<file path="src/rtl/dcm_seq_pkg.sv">
// Shared encodings and constants for the DCM reset sequencer.
package dcm_seq_pkg;

  localparam logic [2:0] ST_RESET     = 3'd0;
  localparam logic [2:0] ST_PULSE     = 3'd1;
  localparam logic [2:0] ST_WAIT_LOCK = 3'd2;
  localparam logic [2:0] ST_SETTLE    = 3'd3;
  localparam logic [2:0] ST_RUN       = 3'd4;
  localparam logic [2:0] ST_FAIL      = 3'd5;

  typedef enum logic [2:0] {
    S_RESET     = ST_RESET,
    S_PULSE     = ST_PULSE,
    S_WAIT_LOCK = ST_WAIT_LOCK,
    S_SETTLE    = ST_SETTLE,
    S_RUN       = ST_RUN,
    S_FAIL      = ST_FAIL
  } seq_state_e;

  localparam int DCM_STATUS_CLKFX_STOPPED_BIT = 2;
  localparam int LOCK_LOSS_MAX                = 255;

  // States in which the DCM is held in reset.
  function automatic logic holds_dcm_rst(input seq_state_e s);
    return (s == S_RESET) || (s == S_PULSE) || (s == S_FAIL);
  endfunction

endpackage

</file>
<file path="src/rtl/dcm_seq_sync.sv">
// Two-flop synchroniser, async active-low clear to 0.
module dcm_seq_sync #(
  parameter int WIDTH = 1
) (
  input  logic             clk,
  input  logic             reset_n,
  input  logic [WIDTH-1:0] d_i,
  output logic [WIDTH-1:0] q_o
);

  logic [WIDTH-1:0] meta_q;
  logic [WIDTH-1:0] sync_q;

  always_ff @(posedge clk or negedge reset_n) begin
    if (!reset_n) begin
      meta_q <= '0;
      sync_q <= '0;
    end else begin
      meta_q <= d_i;
      sync_q <= meta_q;
    end
  end

  assign q_o = sync_q;

endmodule

</file>
<file path="src/rtl/dcm_reset_sequencer.sv">
// DCM reset / lock supervisor with bounded retries and settle-gated core reset release.
// Optional CLKFX-stopped monitoring is enabled by defining DCM_CLKFX_WATCH_EN.
//
// state     | meaning
// RESET     | board reset just released, one cycle
// PULSE     | dcm_rst held high for RST_PULSE_CYCLES
// WAIT_LOCK | dcm_rst low, waiting for LOCKED or timeout
// SETTLE    | lock must stay good for SETTLE_CYCLES
// RUN       | core reset released
// FAIL      | retries exhausted, waiting for restart_req
module dcm_reset_sequencer
  import dcm_seq_pkg::*;
#(
  parameter int RST_PULSE_CYCLES    = 8,
  parameter int LOCK_TIMEOUT_CYCLES = 1000000,
  parameter int SETTLE_CYCLES       = 1024,
  parameter int MAX_RETRIES         = 7,
  parameter int CNT_WIDTH           = 20
) (
  input  logic       clk,
  input  logic       reset_n,
  input  logic       dcm_locked,
  input  logic [7:0] dcm_status,
  input  logic       restart_req,
  output logic       dcm_rst,
  output logic       core_rst,
  output logic [2:0] seq_state,
  output logic [2:0] retry_count,
  output logic [7:0] lock_loss_count,
  output logic       fail
);

  localparam logic [CNT_WIDTH-1:0] PULSE_LAST   = CNT_WIDTH'(RST_PULSE_CYCLES - 1);
  localparam logic [CNT_WIDTH-1:0] TIMEOUT_LAST = CNT_WIDTH'(LOCK_TIMEOUT_CYCLES - 1);
  localparam logic [CNT_WIDTH-1:0] SETTLE_LAST  = CNT_WIDTH'(SETTLE_CYCLES - 1);
  localparam logic [CNT_WIDTH-1:0] TIMER_MAX    = '1;
  localparam logic [3:0]           RETRY_LIMIT  = 4'(MAX_RETRIES);
  localparam logic [7:0]           LOSS_LIMIT   = 8'(LOCK_LOSS_MAX);

  seq_state_e           state_q, state_d;
  logic [CNT_WIDTH-1:0] timer_q, timer_d, timer_inc;
  logic [2:0]           retry_q, retry_d;
  logic [7:0]           lock_loss_q, lock_loss_d;
  logic                 dcm_rst_q, core_rst_q, fail_q;

  logic                 locked_s;
  logic                 lock_bad;
  logic [3:0]           retry_inc;

  dcm_seq_sync #(.WIDTH(1)) u_sync_locked (
    .clk     (clk),
    .reset_n (reset_n),
    .d_i     (dcm_locked),
    .q_o     (locked_s)
  );

`ifdef DCM_CLKFX_WATCH_EN
  logic clkfx_stopped_s;
  logic unused_status;

  dcm_seq_sync #(.WIDTH(1)) u_sync_clkfx (
    .clk     (clk),
    .reset_n (reset_n),
    .d_i     (dcm_status[DCM_STATUS_CLKFX_STOPPED_BIT]),
    .q_o     (clkfx_stopped_s)
  );

  assign unused_status = ^{dcm_status[7:3], dcm_status[1:0]};
  // A stopped CLKFX output is as fatal as a lost lock once we are past WAIT_LOCK.
  assign lock_bad = !locked_s || clkfx_stopped_s;
`else
  logic unused_status;

  assign unused_status = ^dcm_status;
  assign lock_bad      = !locked_s;
`endif

  assign timer_inc = (timer_q == TIMER_MAX) ? timer_q : timer_q + 1'b1;
  assign retry_inc = {1'b0, retry_q} + 4'd1;

  always_comb begin
    state_d     = state_q;
    timer_d     = timer_inc;
    retry_d     = retry_q;
    lock_loss_d = lock_loss_q;

    if (restart_req && (state_q != S_PULSE)) begin
      state_d = S_PULSE;
      timer_d = '0;
      retry_d = '0;
    end else begin
      case (state_q)
        S_RESET: begin
          state_d = S_PULSE;
          timer_d = '0;
        end
        S_PULSE: begin
          if (timer_q == PULSE_LAST) begin
            state_d = S_WAIT_LOCK;
            timer_d = '0;
          end
        end
        S_WAIT_LOCK: begin
          // Lock takes priority over a coincident timeout.
          if (locked_s) begin
            state_d = S_SETTLE;
            timer_d = '0;
          end else if (timer_q == TIMEOUT_LAST) begin
            timer_d = '0;
            retry_d = retry_inc[3] ? 3'd7 : retry_inc[2:0];
            state_d = (retry_inc > RETRY_LIMIT) ? S_FAIL : S_PULSE;
          end
        end
        S_SETTLE: begin
          if (lock_bad) begin
            state_d = S_WAIT_LOCK;
            timer_d = '0;
          end else if (timer_q == SETTLE_LAST) begin
            state_d = S_RUN;
            timer_d = '0;
          end
        end
        S_RUN: begin
          timer_d = '0;
          if (lock_bad) begin
            state_d     = S_PULSE;
            retry_d     = '0;
            lock_loss_d = (lock_loss_q == LOSS_LIMIT) ? lock_loss_q : lock_loss_q + 8'd1;
          end
        end
        S_FAIL: begin
          timer_d = '0;
        end
        default: begin
          state_d = S_RESET;
          timer_d = '0;
        end
      endcase
    end
  end

  // Outputs are decoded from the next state so they change on the same edge as the state.
  always_ff @(posedge clk or negedge reset_n) begin
    if (!reset_n) begin
      state_q     <= S_RESET;
      timer_q     <= '0;
      retry_q     <= '0;
      lock_loss_q <= '0;
      dcm_rst_q   <= 1'b1;
      core_rst_q  <= 1'b1;
      fail_q      <= 1'b0;
    end else begin
      state_q     <= state_d;
      timer_q     <= timer_d;
      retry_q     <= retry_d;
      lock_loss_q <= lock_loss_d;
      dcm_rst_q   <= holds_dcm_rst(state_d);
      core_rst_q  <= (state_d != S_RUN);
      fail_q      <= (state_d == S_FAIL);
    end
  end

  assign dcm_rst         = dcm_rst_q;
  assign core_rst        = core_rst_q;
  assign seq_state       = state_q;
  assign retry_count     = retry_q;
  assign lock_loss_count = lock_loss_q;
  assign fail            = fail_q;

endmodule

</file>
<file path="config.mk">
export PLATFORM = ihp-sg13g2
export DESIGN_NAME = dcm_reset_sequencer
export DESIGN_NICKNAME = d
export VERILOG_FILES = /design/src/rtl/dcm_seq_pkg.sv /design/src/rtl/dcm_seq_sync.sv /design/src/rtl/dcm_reset_sequencer.sv
export SDC_FILE = /design/constraint.sdc
export NUM_CORES = 1
export LEC_CHECK = 0
export BUFFER_PORTS_ARGS = -buffer_cell sg13g2_buf_4
export CAP_MARGIN = 10
export CORE_MARGIN = 20
export CORE_UTILIZATION = 25
export DETAILED_ROUTE_END_ITERATION = 12
export PLACE_DENSITY = 0.5
export SLEW_MARGIN = 20
export SYNTH_ARGS = -nofsm -noshare
export SYNTH_HDL_FRONTEND = slang
export SYNTH_SLANG_ARGS = --single-unit
</file>
<file path="constraint.sdc">
create_clock -name clk -period 3 [get_ports clk]
set_input_delay 0 -clock clk [delete_from_list [all_inputs] [get_ports clk]]
set_output_delay 0 -clock clk [all_outputs]
set_load 0.02 [all_outputs]
</file>
==> out/qor.yml, run 1 <==
synthesis:
  part_of_the_yosys_area_used_for_sequential_elements_pct: 52.0
  synth_cells: 212
  synth_comb_area_leader: "simple AND/OR/NAND/NOR gates"
  synth.yosys.warnings: 1
  synth_simple_gate_area_share_pct: 26.3
  area_share_of_xor_xnor_cells_in_the_synthesized_design_pct: 5.93
  ffs_latches_synth: 39
  postSynthNetCount: 224
  synth_mux_area_share_pct: 0.988
  ys_dominant_reg_cell: "sg13g2_dfrbpq_1"
  share_of_the_synthesized_area_in_compound_gates_ao_oa_aoi_oai_pct: 11.7
  synth.distinct_cells: 33
  mappedNetlistArea_sq_um: 3670
  postSynthAreaPerCell_sq_um: 17.3
critical_path:
  path_max_fanout: 8
  path_common_cell: "sg13g2_buf_1"
  crit_required_ns: 3.09
  worst-r2r-setup-slack_ns: 1.43
  path_cells: "and3_1 -> nand4_1 -> nor3_2 -> nand2_2 -> buf_1 -> buf_1 -> a21oi_1"
  timing.critical_path.from_type: "flop"
  rr_worst_depth: 7
  worst_ep_arrival_time_ns: 1.66
  timing.critical_path.slowest_cell_delay_ns: 0.25
  critPathKind: "flop to flop"
  cp-end-kind: "flop"
  critical-path-slowest-cell: "sg13g2_nor3_2"
sta:
  timing.max_slew.rel_slack_pct: 85.1
  timing_hold_violations_final: 0
  final-setup-viol-count: 0
  upper_clock_frequency_limit_ghz: 0.638
  rsz0062_at_grt: "false"
  total_negative_setup_slacks_ns: 0
  final_min_period_over_clock_period_pct: 52.2
  worst-slew-pin-transition_ns: 0.374
  worst_hold_slack_ns: 0.0373
  timing.clock.skew_ns: 0.00500
  timing.final.max_slew_violations: 0
  drv_fanout: 0
  finalWorstPathRequiredPeriod_ns: 1.57
finish:
  multi_input_comb_area_sq_um: 1650
  finish.net_count: 264
  final_area_sq_um: 4160
  layout-area-overhead-vs-synth_pct: 13.2
  antennaDiodeCount: 0
  final_core_occ_pct: 29.4
  nFillCells: 947
  fraction_of_final_layout_cells_with_drive_strength_greater_than_1_pct: 15.9
  register_area_sq_um: 1910
power_and_ir_drop:
  power_density_nw_per_um2: 317
  worst_voltage_drop_across_the_vdd_grid_uv: 2420
  leakage_nw: 644
  finalPower_mw: 1.32
grt:
  grt_pass1_wl_um: 9710
  grt_pass1_vias: 1651
  antenna_found_initial: 0
  gr-total-overflow: 0
  largest_net_degree_at_the_start_of_global_routing: 9
  grtUsageTotal_pct: 3.26
clock_network:
  cts.htree.levels: 3
  max-clock-path-buffers: 2
  clkSlewWorstSetupHoldPaths_ns: 0.04
  cts.repair_timing.setup_buffer_count: 0
  numClockSinks: 39
  clk-insertion-delay-late_ns: 0.22
  clockRootBuffer: "sg13g2_buf_4"
  numCtsBuffers: 9
  clock_tree_from_tritoncts: "done"
floorplanning:
  die_area_sq_um: 26000
  n_tap_cell: 0
  die_h_um: 161
  fp-row-count: 31
  initial_core_util_pct: 25.9
  pin_count: 29
  core_area_sq_um: 14200
  die_span_x_um: 161
detailed_routing:
  drt-vias-per-instance: 6.17
  vias: 1548
  routed_wl_um: 5970
  drt_drc_violations_left: 0
  route.antenna.remaining_nets: 0
  drt-initial-drc-count: 41
  detail_route.first_pass.iterations: 4
  routedWlPerCell_um: 23.8
placed_design:
  gp_congestion: 0.484
  dp_hpwl_um: 4530
  dpl_cell_area_sq_um: 3990
  place.port_buffers: 20
run:
  max-cap-violations: 0
worst_hold_path:
  min-delay-path-class: "input pin to flop"
  worst_hold_path.num_cells: 4
outcome:
  status: "completed"
==> state kept, by name, summed over array words and instances (netlist names) <==
signal                count
timer_q                  20
lock_loss_count           8
retry_count               3
seq_state                 3
core_rst                  1
dcm_rst                   1
fail                      1
u_sync_locked.meta_q      1
u_sync_locked.q_o         1
==> routing by layer <==
metal / vias up / track usage (%) / part of all wire [%] / wire length (um)
Metal2: 682 / 7.52 / 52 / 3110
Metal1: 858 / - / - / -
Metal4: 0 / 0 / 0.32 / 19
Metal5: - / 0 / 0 / 0
Metal3: 8 / 5.72 / 48 / 2840
==> per-stage QoR <==
stage	setup WS [ns]	std cells
6_report	1.43	251
5_1_grt	1.28	251
4_1_cts	1.42	251
3_5_place_dp	1.45	239
3_3_place_gp	1.46	239
2_1_floorplan	1.72	212
==> Yosys cell counts (2+ instances only) <==
library cell | instances | area [sq um]
sg13g2_dfrbpq_1 | 39 | 1910
sg13g2_a21oi_1 | 23 | 209
sg13g2_nand2_1 | 19 | 138
sg13g2_nor2_1 | 13 | 94.3
sg13g2_inv_1 | 11 | 59.9
sg13g2_nand3_1 | 10 | 90.7
sg13g2_xnor2_1 | 9 | 131
sg13g2_a21o_1 | 8 | 102
sg13g2_o21ai_1 | 7 | 63.5
sg13g2_or2_1 | 7 | 63.5
sg13g2_nor3_1 | 6 | 54.4
sg13g2_xor2_1 | 6 | 87.1
sg13g2_and2_1 | 5 | 45.4
sg13g2_and4_1 | 5 | 72.6
sg13g2_nand4_1 | 5 | 54.4
sg13g2_nor2b_1 | 5 | 45.4
sg13g2_a22oi_1 | 4 | 43.4
sg13g2_nand2b_1 | 4 | 36.3
sg13g2_nor3_2 | 4 | 65.3
sg13g2_and3_1 | 2 | 25.4
sg13g2_buf_1 | 2 | 14.5
sg13g2_mux2_1 | 2 | 36.3
sg13g2_nand2_2 | 2 | 21.8
sg13g2_nor2b_2 | 2 | 25.4
sg13g2_nor4_1 | 2 | 21.8
sg13g2_nor4_2 | 2 | 43.5
sg13g2_or4_1 | 2 | 29.0
==> path summary, 6_finish.rpt <==
kind,start,end
max in group asynchronous,reset_n,timer_q[17]
worst max-delay path,timer_q[0],timer_q[6]
min in group asynchronous,reset_n,lock_loss_count[1]
worst min register to register,u_sync_locked.meta_q,u_sync_locked.q_o
worst min-delay path,restart_req,core_rst
worst max register to register,timer_q[0],timer_q[6]
==> worst max-delay path: cells and delay by family, from the launching register on <==
kind	cells	cell delay (ns)
and+or+nand+nor	4	0.78
buffers and inverters	2	0.35
DFF	1	0.22
AOI/OAI and AO/OA	1	0.09
==> what timing repair did <==
action | 4_1_cts | 5_1_grt
hold buffers | 2 | 0
hold endpoints to repair | 4 | 0
setup endpoints to repair | 0 | 0
gates resized for setup | 0 | 0
==> kinds of logic after synthesis <==
kind of cell,after synthesis
DFF,39
muxes,2
AOI/OAI and AO/OA,43
and+or+nand+nor,98
buffers and inverters,15
xor gates and xnor gates,15
==> layout by cell type (no fill, tap or decap), types with 4 or more instances in the layout <==
master,synthesis,layout
sg13g2_nand4_1,5,5
sg13g2_a21o_1,8,8
sg13g2_a21oi_1,23,23
sg13g2_and2_1,5,5
sg13g2_xnor2_1,9,9
sg13g2_nor3_1,6,6
sg13g2_and4_1,5,5
sg13g2_dfrbpq_1,39,39
sg13g2_buf_1,2,11
sg13g2_or2_1,7,7
sg13g2_o21ai_1,7,7
sg13g2_nor3_2,4,4
sg13g2_a22oi_1,4,4
sg13g2_nand2_1,19,19
sg13g2_nand2b_1,4,4
sg13g2_xor2_1,6,6
sg13g2_nor2_1,13,13
sg13g2_nand3_1,10,10
sg13g2_buf_4,1,29
sg13g2_inv_1,11,12
sg13g2_nor2b_1,5,5
==> layout make-up <==
type,count,area share (%)
Sequential cell,39,45.9
Multi-Input combinational cell,158,39.7
Timing Repair Buffer,33,9.68
Clock buffer,9,3.14
Inverter,11,1.44
Clock inverter,1,0.131
==> power by group <==
part / internal, mW / switching, mW / total, mW
clock network: 0.111 / 0.114 / 0.225
registers: 0.789 / 0.0331 / 0.822
logic: 0.116 / 0.155 / 0.271
Note: power is estimated with default switching activity, not from simulation.
==> run 2: changes to the inputs <==
ABC_AREA = 1   (was unset)
clock period = 1.6 ns   (was 3 ns; I/O delays follow)
==> run 2 against run 1 <==
  * Combinational power up 70%
  * Hold slack better by 0.047 ns
  * First-iteration DRC count up 29%
  * Register-to-register slack worse by 1.3 ns
  * Clock-buffer cell count up 6
  * Critical path depth up 4
  * Die area down 2.1%
  * Highest routed layer unchanged
==> out/qor.yml, run 2 <==
outcome:
  status: "completed"
sta:
  final_min_period_over_clock_period_pct: 92.7
  timing.final.max_slew_violations: 0
  timing.max_slew.rel_slack_pct: 90.8
  worst-slew-pin-transition_ns: 0.231
  upper_clock_frequency_limit_ghz: 0.675
  timing_hold_violations_final: 0
  worst_hold_slack_ns: 0.0843
  timing.clock.skew_ns: 0.00815
  total_negative_setup_slacks_ns: 0
  rsz0062_at_grt: "true"
  final-setup-viol-count: 0
  drv_fanout: 0
  finalWorstPathRequiredPeriod_ns: 1.48
  final_critical_path_setup_slack_ns: 0.117
critical_path:
  path_max_fanout: 8
  worst_ep_arrival_time_ns: 1.58
  crit_required_ns: 1.70
  cp-end-kind: "flop"
  critical-path-slowest-cell: "sg13g2_dfrbpq_2"
  timing.critical_path.slowest_cell_delay_ns: 0.20
  critPathKind: "flop to flop"
  path_cells: "nand2_2 -> nor3_2 -> nand4_1 -> nor3_2 -> nand4_1 -> nor3_2 -> nand2_2 -> nor2_2 -> nand2_2 -> buf_4 -> a21oi_1"
  timing.critical_path.from_type: "flop"
power_and_ir_drop:
  share_clk_of_total_power_pct: 19.5
  internal_power_mw: 1.91
  comb_pwr_share_pct: 18.7
  switching_power_mw: 0.547
  portion_of_total_power_attributed_to_sequential_cells_pct: 61.8
  finalPower_mw: 2.46
  power_density_nw_per_um2: 566
  swShare_pct: 22.3
  leakage_nw: 590
  worst_voltage_drop_across_the_vdd_grid_uv: 4820
placed_design:
  dp_slack_ns: 0.0863
  placedCellCount: 270
  gp_congestion: 0.499
  dpl_cell_area_sq_um: 4030
  dp_hpwl_um: 4820
  place.port_buffers: 20
finish:
  final_core_occ_pct: 32.1
  finish.net_count: 301
  max_reg_flops: 20
  layout-area-overhead-vs-synth_pct: 21.4
  commonest_cells_after_routing_fill_and_taps_aside: "sg13g2_inv_1 (41), sg13g2_dfrbpq_1 (36), sg13g2_buf_1 (32)"
  final_area_sq_um: 4340
  layout.cells.most_common: "sg13g2_inv_1"
  largest-register: "timer_q"
  final_cell_count_no_fill: 294
  antennaDiodeCount: 0
  nFillCells: 900
  fraction_of_final_layout_cells_with_drive_strength_greater_than_1_pct: 18.7
synthesis:
  synth_top_cells_by_count: "sg13g2_inv_1 (40), sg13g2_dfrbpq_1 (39), sg13g2_a21oi_1 (29)"
  post-synth-top-area-fraction_pct: 53.5
  synth_cells: 227
  synth.yosys.warnings: 1
  yosys-top-cells-area: "sg13g2_dfrbpq_1 (53%), sg13g2_a21oi_1 (7.4%), sg13g2_inv_1 (6.1%)"
  ffs_latches_synth: 39
  postSynthNetCount: 239
  ys_dominant_reg_cell: "sg13g2_dfrbpq_1"
  synth.distinct_cells: 26
  mappedNetlistArea_sq_um: 3570
  library_cell_with_the_largest_summed_area_after_synthesis: "sg13g2_dfrbpq_1"
  part_of_the_yosys_area_used_for_sequential_elements_pct: 53.5
  postSynthAreaPerCell_sq_um: 15.7
  synth_most_common_cell: "sg13g2_inv_1"
clock_network:
  numClockSinks: 39
  max-clock-path-buffers: 2
  cts.htree.levels: 3
  numCtsBuffers: 9
  clockRootBuffer: "sg13g2_buf_4"
  clkSlewWorstSetupHoldPaths_ns: 0.04
  clock_tree_from_tritoncts: "done"
  clk-insertion-delay-late_ns: 0.23
worst_hold_path:
  min-delay-path-class: "input pin to flop"
grt:
  antenna_found_initial: 0
  grt_pass1_vias: 1728
  gr-total-overflow: 0
  largest_net_degree_at_the_start_of_global_routing: 9
  grt_pass1_wl_um: 10100
  grtUsageTotal_pct: 3.48
detailed_routing:
  drt_drc_violations_left: 0
  routed_wl_um: 6120
  drt-vias-per-instance: 5.56
  detail_route.first_pass.iterations: 4
  vias: 1636
  drt-initial-drc-count: 53
  route.antenna.remaining_nets: 0
  routedWlPerCell_um: 20.8
floorplanning:
  pin_count: 29
  die_area_sq_um: 25500
  core_area_sq_um: 13500
  initial_core_util_pct: 26.5
  die_span_x_um: 160
  fp-row-count: 30
  n_tap_cell: 0
  die_h_um: 160
run:
  max-cap-violations: 0
-- run 2: cell count changes in the layout (fill, tap and decap cells not counted), sizes merged, moves of 5 or more --
cell,before,now
a21o,8,2
a21oi,23,30
and4,5,0
buf,40,66
inv,12,42
nand2,21,28
or2,7,1
xnor2,9,15
xor2,6,1
-- run 2: final timing paths --
kind | from | endpoint | slack [ns] | cells after the start
setup reg to reg | timer_q[1] | timer_q[4] | 0.12 | 11
min in group asynchronous | reset_n | lock_loss_count[2] | 0.34 | 2
hold reg to reg | u_sync_locked.meta_q | u_sync_locked.q_o | 0.20 | 0
setup / recovery | timer_q[1] | timer_q[4] | 0.12 | 11
hold / removal | restart_req | seq_state[1] | 0.08 | 4
max in group asynchronous | reset_n | core_rst | 0.82 | 4
-- run 2: critical path: cells and delay by family (launching register included) --
kind                   cells  cell delay (ns)
AND/OR/NAND/NOR            9             0.97
flip-flops                 1             0.20
buffers and inverters      1             0.11
AO/OA/AOI/OAI              1             0.07
-- run 2: power by group through the flow --
stage | Sequential, mW | Clock, mW | Combinational (mW)
6_report | 1.52 | 0.479 | 0.460
3_3_place_gp | 1.53 | 0 | 0.450
4_1_cts | 1.51 | 0.493 | 0.451
3_5_place_dp | 1.53 | 0 | 0.448
2_1_floorplan | 1.55 | 0 | 0.242
5_1_grt | 1.53 | 0.539 | 0.522
-- run 2: cell families after synthesis --
kind of cell | count (synthesis) | synth area share (%)
buffers and inverters | 43 | 7.26
AND/OR/NAND/NOR | 86 | 21.5
flip-flops | 39 | 53.5
XOR/XNOR | 16 | 6.50
AO/OA/AOI/OAI | 43 | 11.3
-- run 2: final cells by class --
type                    instances  area, sq um  share of cell area [%]
flip-flops and latches         39         1920                    44.2
inverters                      41          229                    5.27
clock buffers                  15          174                    4.02
repair buffers                 53          562                    13.0
clock inverters                 1         5.44                   0.126
multi-input cells             145         1450                    33.4
-- run 2: what timing repair did --
item,4_1_cts,5_1_grt
setup buffers,0,6
endpoints found under the hold margin,5,0
resized for setup,0,12
setup endpoints to repair,0,28
hold buffers,2,0
-- run 2: per-layer routing --
layer   share of wire (%)  vias up  global-route usage (%)  wire length (um)
Metal5                  0        -                       0                 0
Metal4                1.7        0                       0               105
Metal2                 51      723                    8.16              3140
Metal3                 47       15                    5.98              2880
Metal1                  -      898                       -                 -
==> run 3: changes to the inputs <==
SKIP_LAST_GASP = 1   (was unset)
clock period = 1.8 ns   (was 1.6 ns; I/O delays follow)
==> run 3 against run 2 <==
  * Critical path depth rose by 1
  * Final cell count fell by 4.8%
  * Hold slack improved by 0.0023 ns
  * Critical path type unchanged
  * Sequential power fell by 11%
  * First-iteration DRC count rose by 38%
  * Highest routed layer unchanged
  * Largest cell class unchanged
  * Worst setup slack improved by 0.011 ns
  * Flip-flop and latch count did not move
==> out/qor.yml, run 3 (synthesis gave the netlist of run 2 again) <==
finish:
  commonest_cells_after_routing_fill_and_taps_aside: "sg13g2_inv_1 (41), sg13g2_dfrbpq_1 (37), sg13g2_buf_4 (31)"
  final_core_occ_pct: 31.0
  final_cell_count_no_fill: 280
  max_reg_flops: 20
  largest-register: "timer_q"
  antennaDiodeCount: 0
  fraction_of_final_layout_cells_with_drive_strength_greater_than_1_pct: 15.7
  layout.cells.most_common: "sg13g2_inv_1"
  layout-area-overhead-vs-synth_pct: 17.3
  finish.net_count: 293
detailed_routing:
  vias: 1633
  routedWlPerCell_um: 21.9
  drt-vias-per-instance: 5.83
  drt-initial-drc-count: 73
  routed_wl_um: 6120
  route.antenna.remaining_nets: 0
  drt_drc_violations_left: 0
  detail_route.first_pass.iterations: 4
critical_path:
  path_common_cell: "sg13g2_nor3_2"
  crit_required_ns: 1.91
  timing.critical_path.slowest_cell_delay_ns: 0.21
  path_max_fanout: 3
  timing.critical_path.from_type: "flop"
  path_cells: "nand2_2 -> nor3_2 -> nand4_1 -> nor3_2 -> nand4_1 -> nor3_2 -> nand2_2 -> nor2_2 -> buf_2 -> nand2b_1 -> nand2_1 -> nor2b_1"
  critical-path-slowest-cell: "sg13g2_dfrbpq_2"
  critPathKind: "flop to flop"
  cp-end-kind: "flop"
  worst_ep_arrival_time_ns: 1.78
sta:
  finalWorstPathRequiredPeriod_ns: 1.67
  drv_fanout: 0
  total_negative_setup_slacks_ns: 0
  upper_clock_frequency_limit_ghz: 0.598
  timing.max_slew.rel_slack_pct: 91.1
  timing_hold_violations_final: 0
  worst-slew-pin-transition_ns: 0.224
  final_min_period_over_clock_period_pct: 92.9
  worst_hold_slack_ns: 0.0866
  final-setup-viol-count: 0
  timing.final.max_slew_violations: 0
  timing.clock.skew_ns: 0.00833
grt:
  grtUsageTotal_pct: 3.45
  antenna_found_initial: 0
  grt_pass1_vias: 1701
  grt_pass1_wl_um: 9970
  gr-total-overflow: 0
  largest_net_degree_at_the_start_of_global_routing: 9
power_and_ir_drop:
  switching_power_mw: 0.475
  portion_of_total_power_attributed_to_sequential_cells_pct: 63.7
  comb_pwr_share_pct: 18.2
  share_clk_of_total_power_pct: 18.1
  internal_power_mw: 1.64
  power_density_nw_per_um2: 505
  leakage_nw: 590
  worst_voltage_drop_across_the_vdd_grid_uv: 5040
  swShare_pct: 22.4
  finalPower_mw: 2.12
clock_network:
  clock_tree_from_tritoncts: "done"
  max-clock-path-buffers: 2
  numClockSinks: 39
  numCtsBuffers: 9
  clkSlewWorstSetupHoldPaths_ns: 0.04
  cts.htree.levels: 3
  clk-insertion-delay-late_ns: 0.23
  clockRootBuffer: "sg13g2_buf_4"
placed_design:
  gp_congestion: 0.496
  place.port_buffers: 20
  dp_hpwl_um: 4610
  placedCellCount: 261
floorplanning:
  core_area_sq_um: 13500
  die_area_sq_um: 25500
  die_span_x_um: 160
  initial_core_util_pct: 26.5
  die_h_um: 160
  n_tap_cell: 0
  pin_count: 29
  fp-row-count: 30
run:
  max-cap-violations: 0
outcome:
  status: "completed"
worst_hold_path:
  min-delay-path-class: "input pin to flop"
-- run 3: stage by stage --
step	setup slack (ns)	instance area [sq um]
after floorplan	0.137	3570
after global placement	0.173	3960
after detailed placement	0.166	3960
after CTS	0.138	4130
after global routing	-0.0163	4190
final	0.128	4190
-- run 3: final timing paths --
path	cells after the start	end	start	slack [ns]
setup / recovery	12	timer_q[18]	timer_q[0]	0.13
hold / removal	4	timer_q[3]	restart_req	0.09
setup reg to reg	12	timer_q[18]	timer_q[0]	0.13
hold reg to reg	0	u_sync_locked.q_o	u_sync_locked.meta_q	0.19
max in group asynchronous	4	fail	reset_n	0.94
min in group asynchronous	2	lock_loss_count[3]	reset_n	0.32
-- run 3: worst max-delay path, delay by kind of cell, from the launching register on --
family	cells	cell delay, ns
AND/OR/NAND/NOR	11	1.24
flip-flops	1	0.21
buffers and inverters	1	0.10
-- run 3: final cells by class --
type                       count  area [sq um]
fill                         943          9310
sequential                    39          1910
multi-input combinational    145          1410
timing repair buffer          45           506
inverter                      41           229
clock buffer                   9           131
clock inverter                 1          5.44
-- run 3: power by group through the flow --
stage	clock (mW)	combinational, mW	sequential, mW
CTS	0.396	0.390	1.35
floorplan	0	0.215	1.38
global placement	0	0.386	1.36
detailed placement	0	0.385	1.36
global route	0.431	0.430	1.36
finish	0.382	0.387	1.35
-- run 3: repair_timing --
item | in CTS | in global routing
setup buffers | 0 | 7
resized for setup | 0 | 3
endpoints found under the setup margin | 0 | 9
hold buffers | 2 | 0
hold endpoints to repair | 2 | 0
-- run 3: per-layer routing --
| metal | track usage [%] | vias up | wire (um) |
|---|---|---|---|
| Metal5 | 0 | - | 0 |
| Metal3 | 6.09 | 21 | 2960 |
| Metal2 | 7.89 | 735 | 3030 |
| Metal1 | - | 877 | - |
| Metal4 | 0 | 0 | 129 |
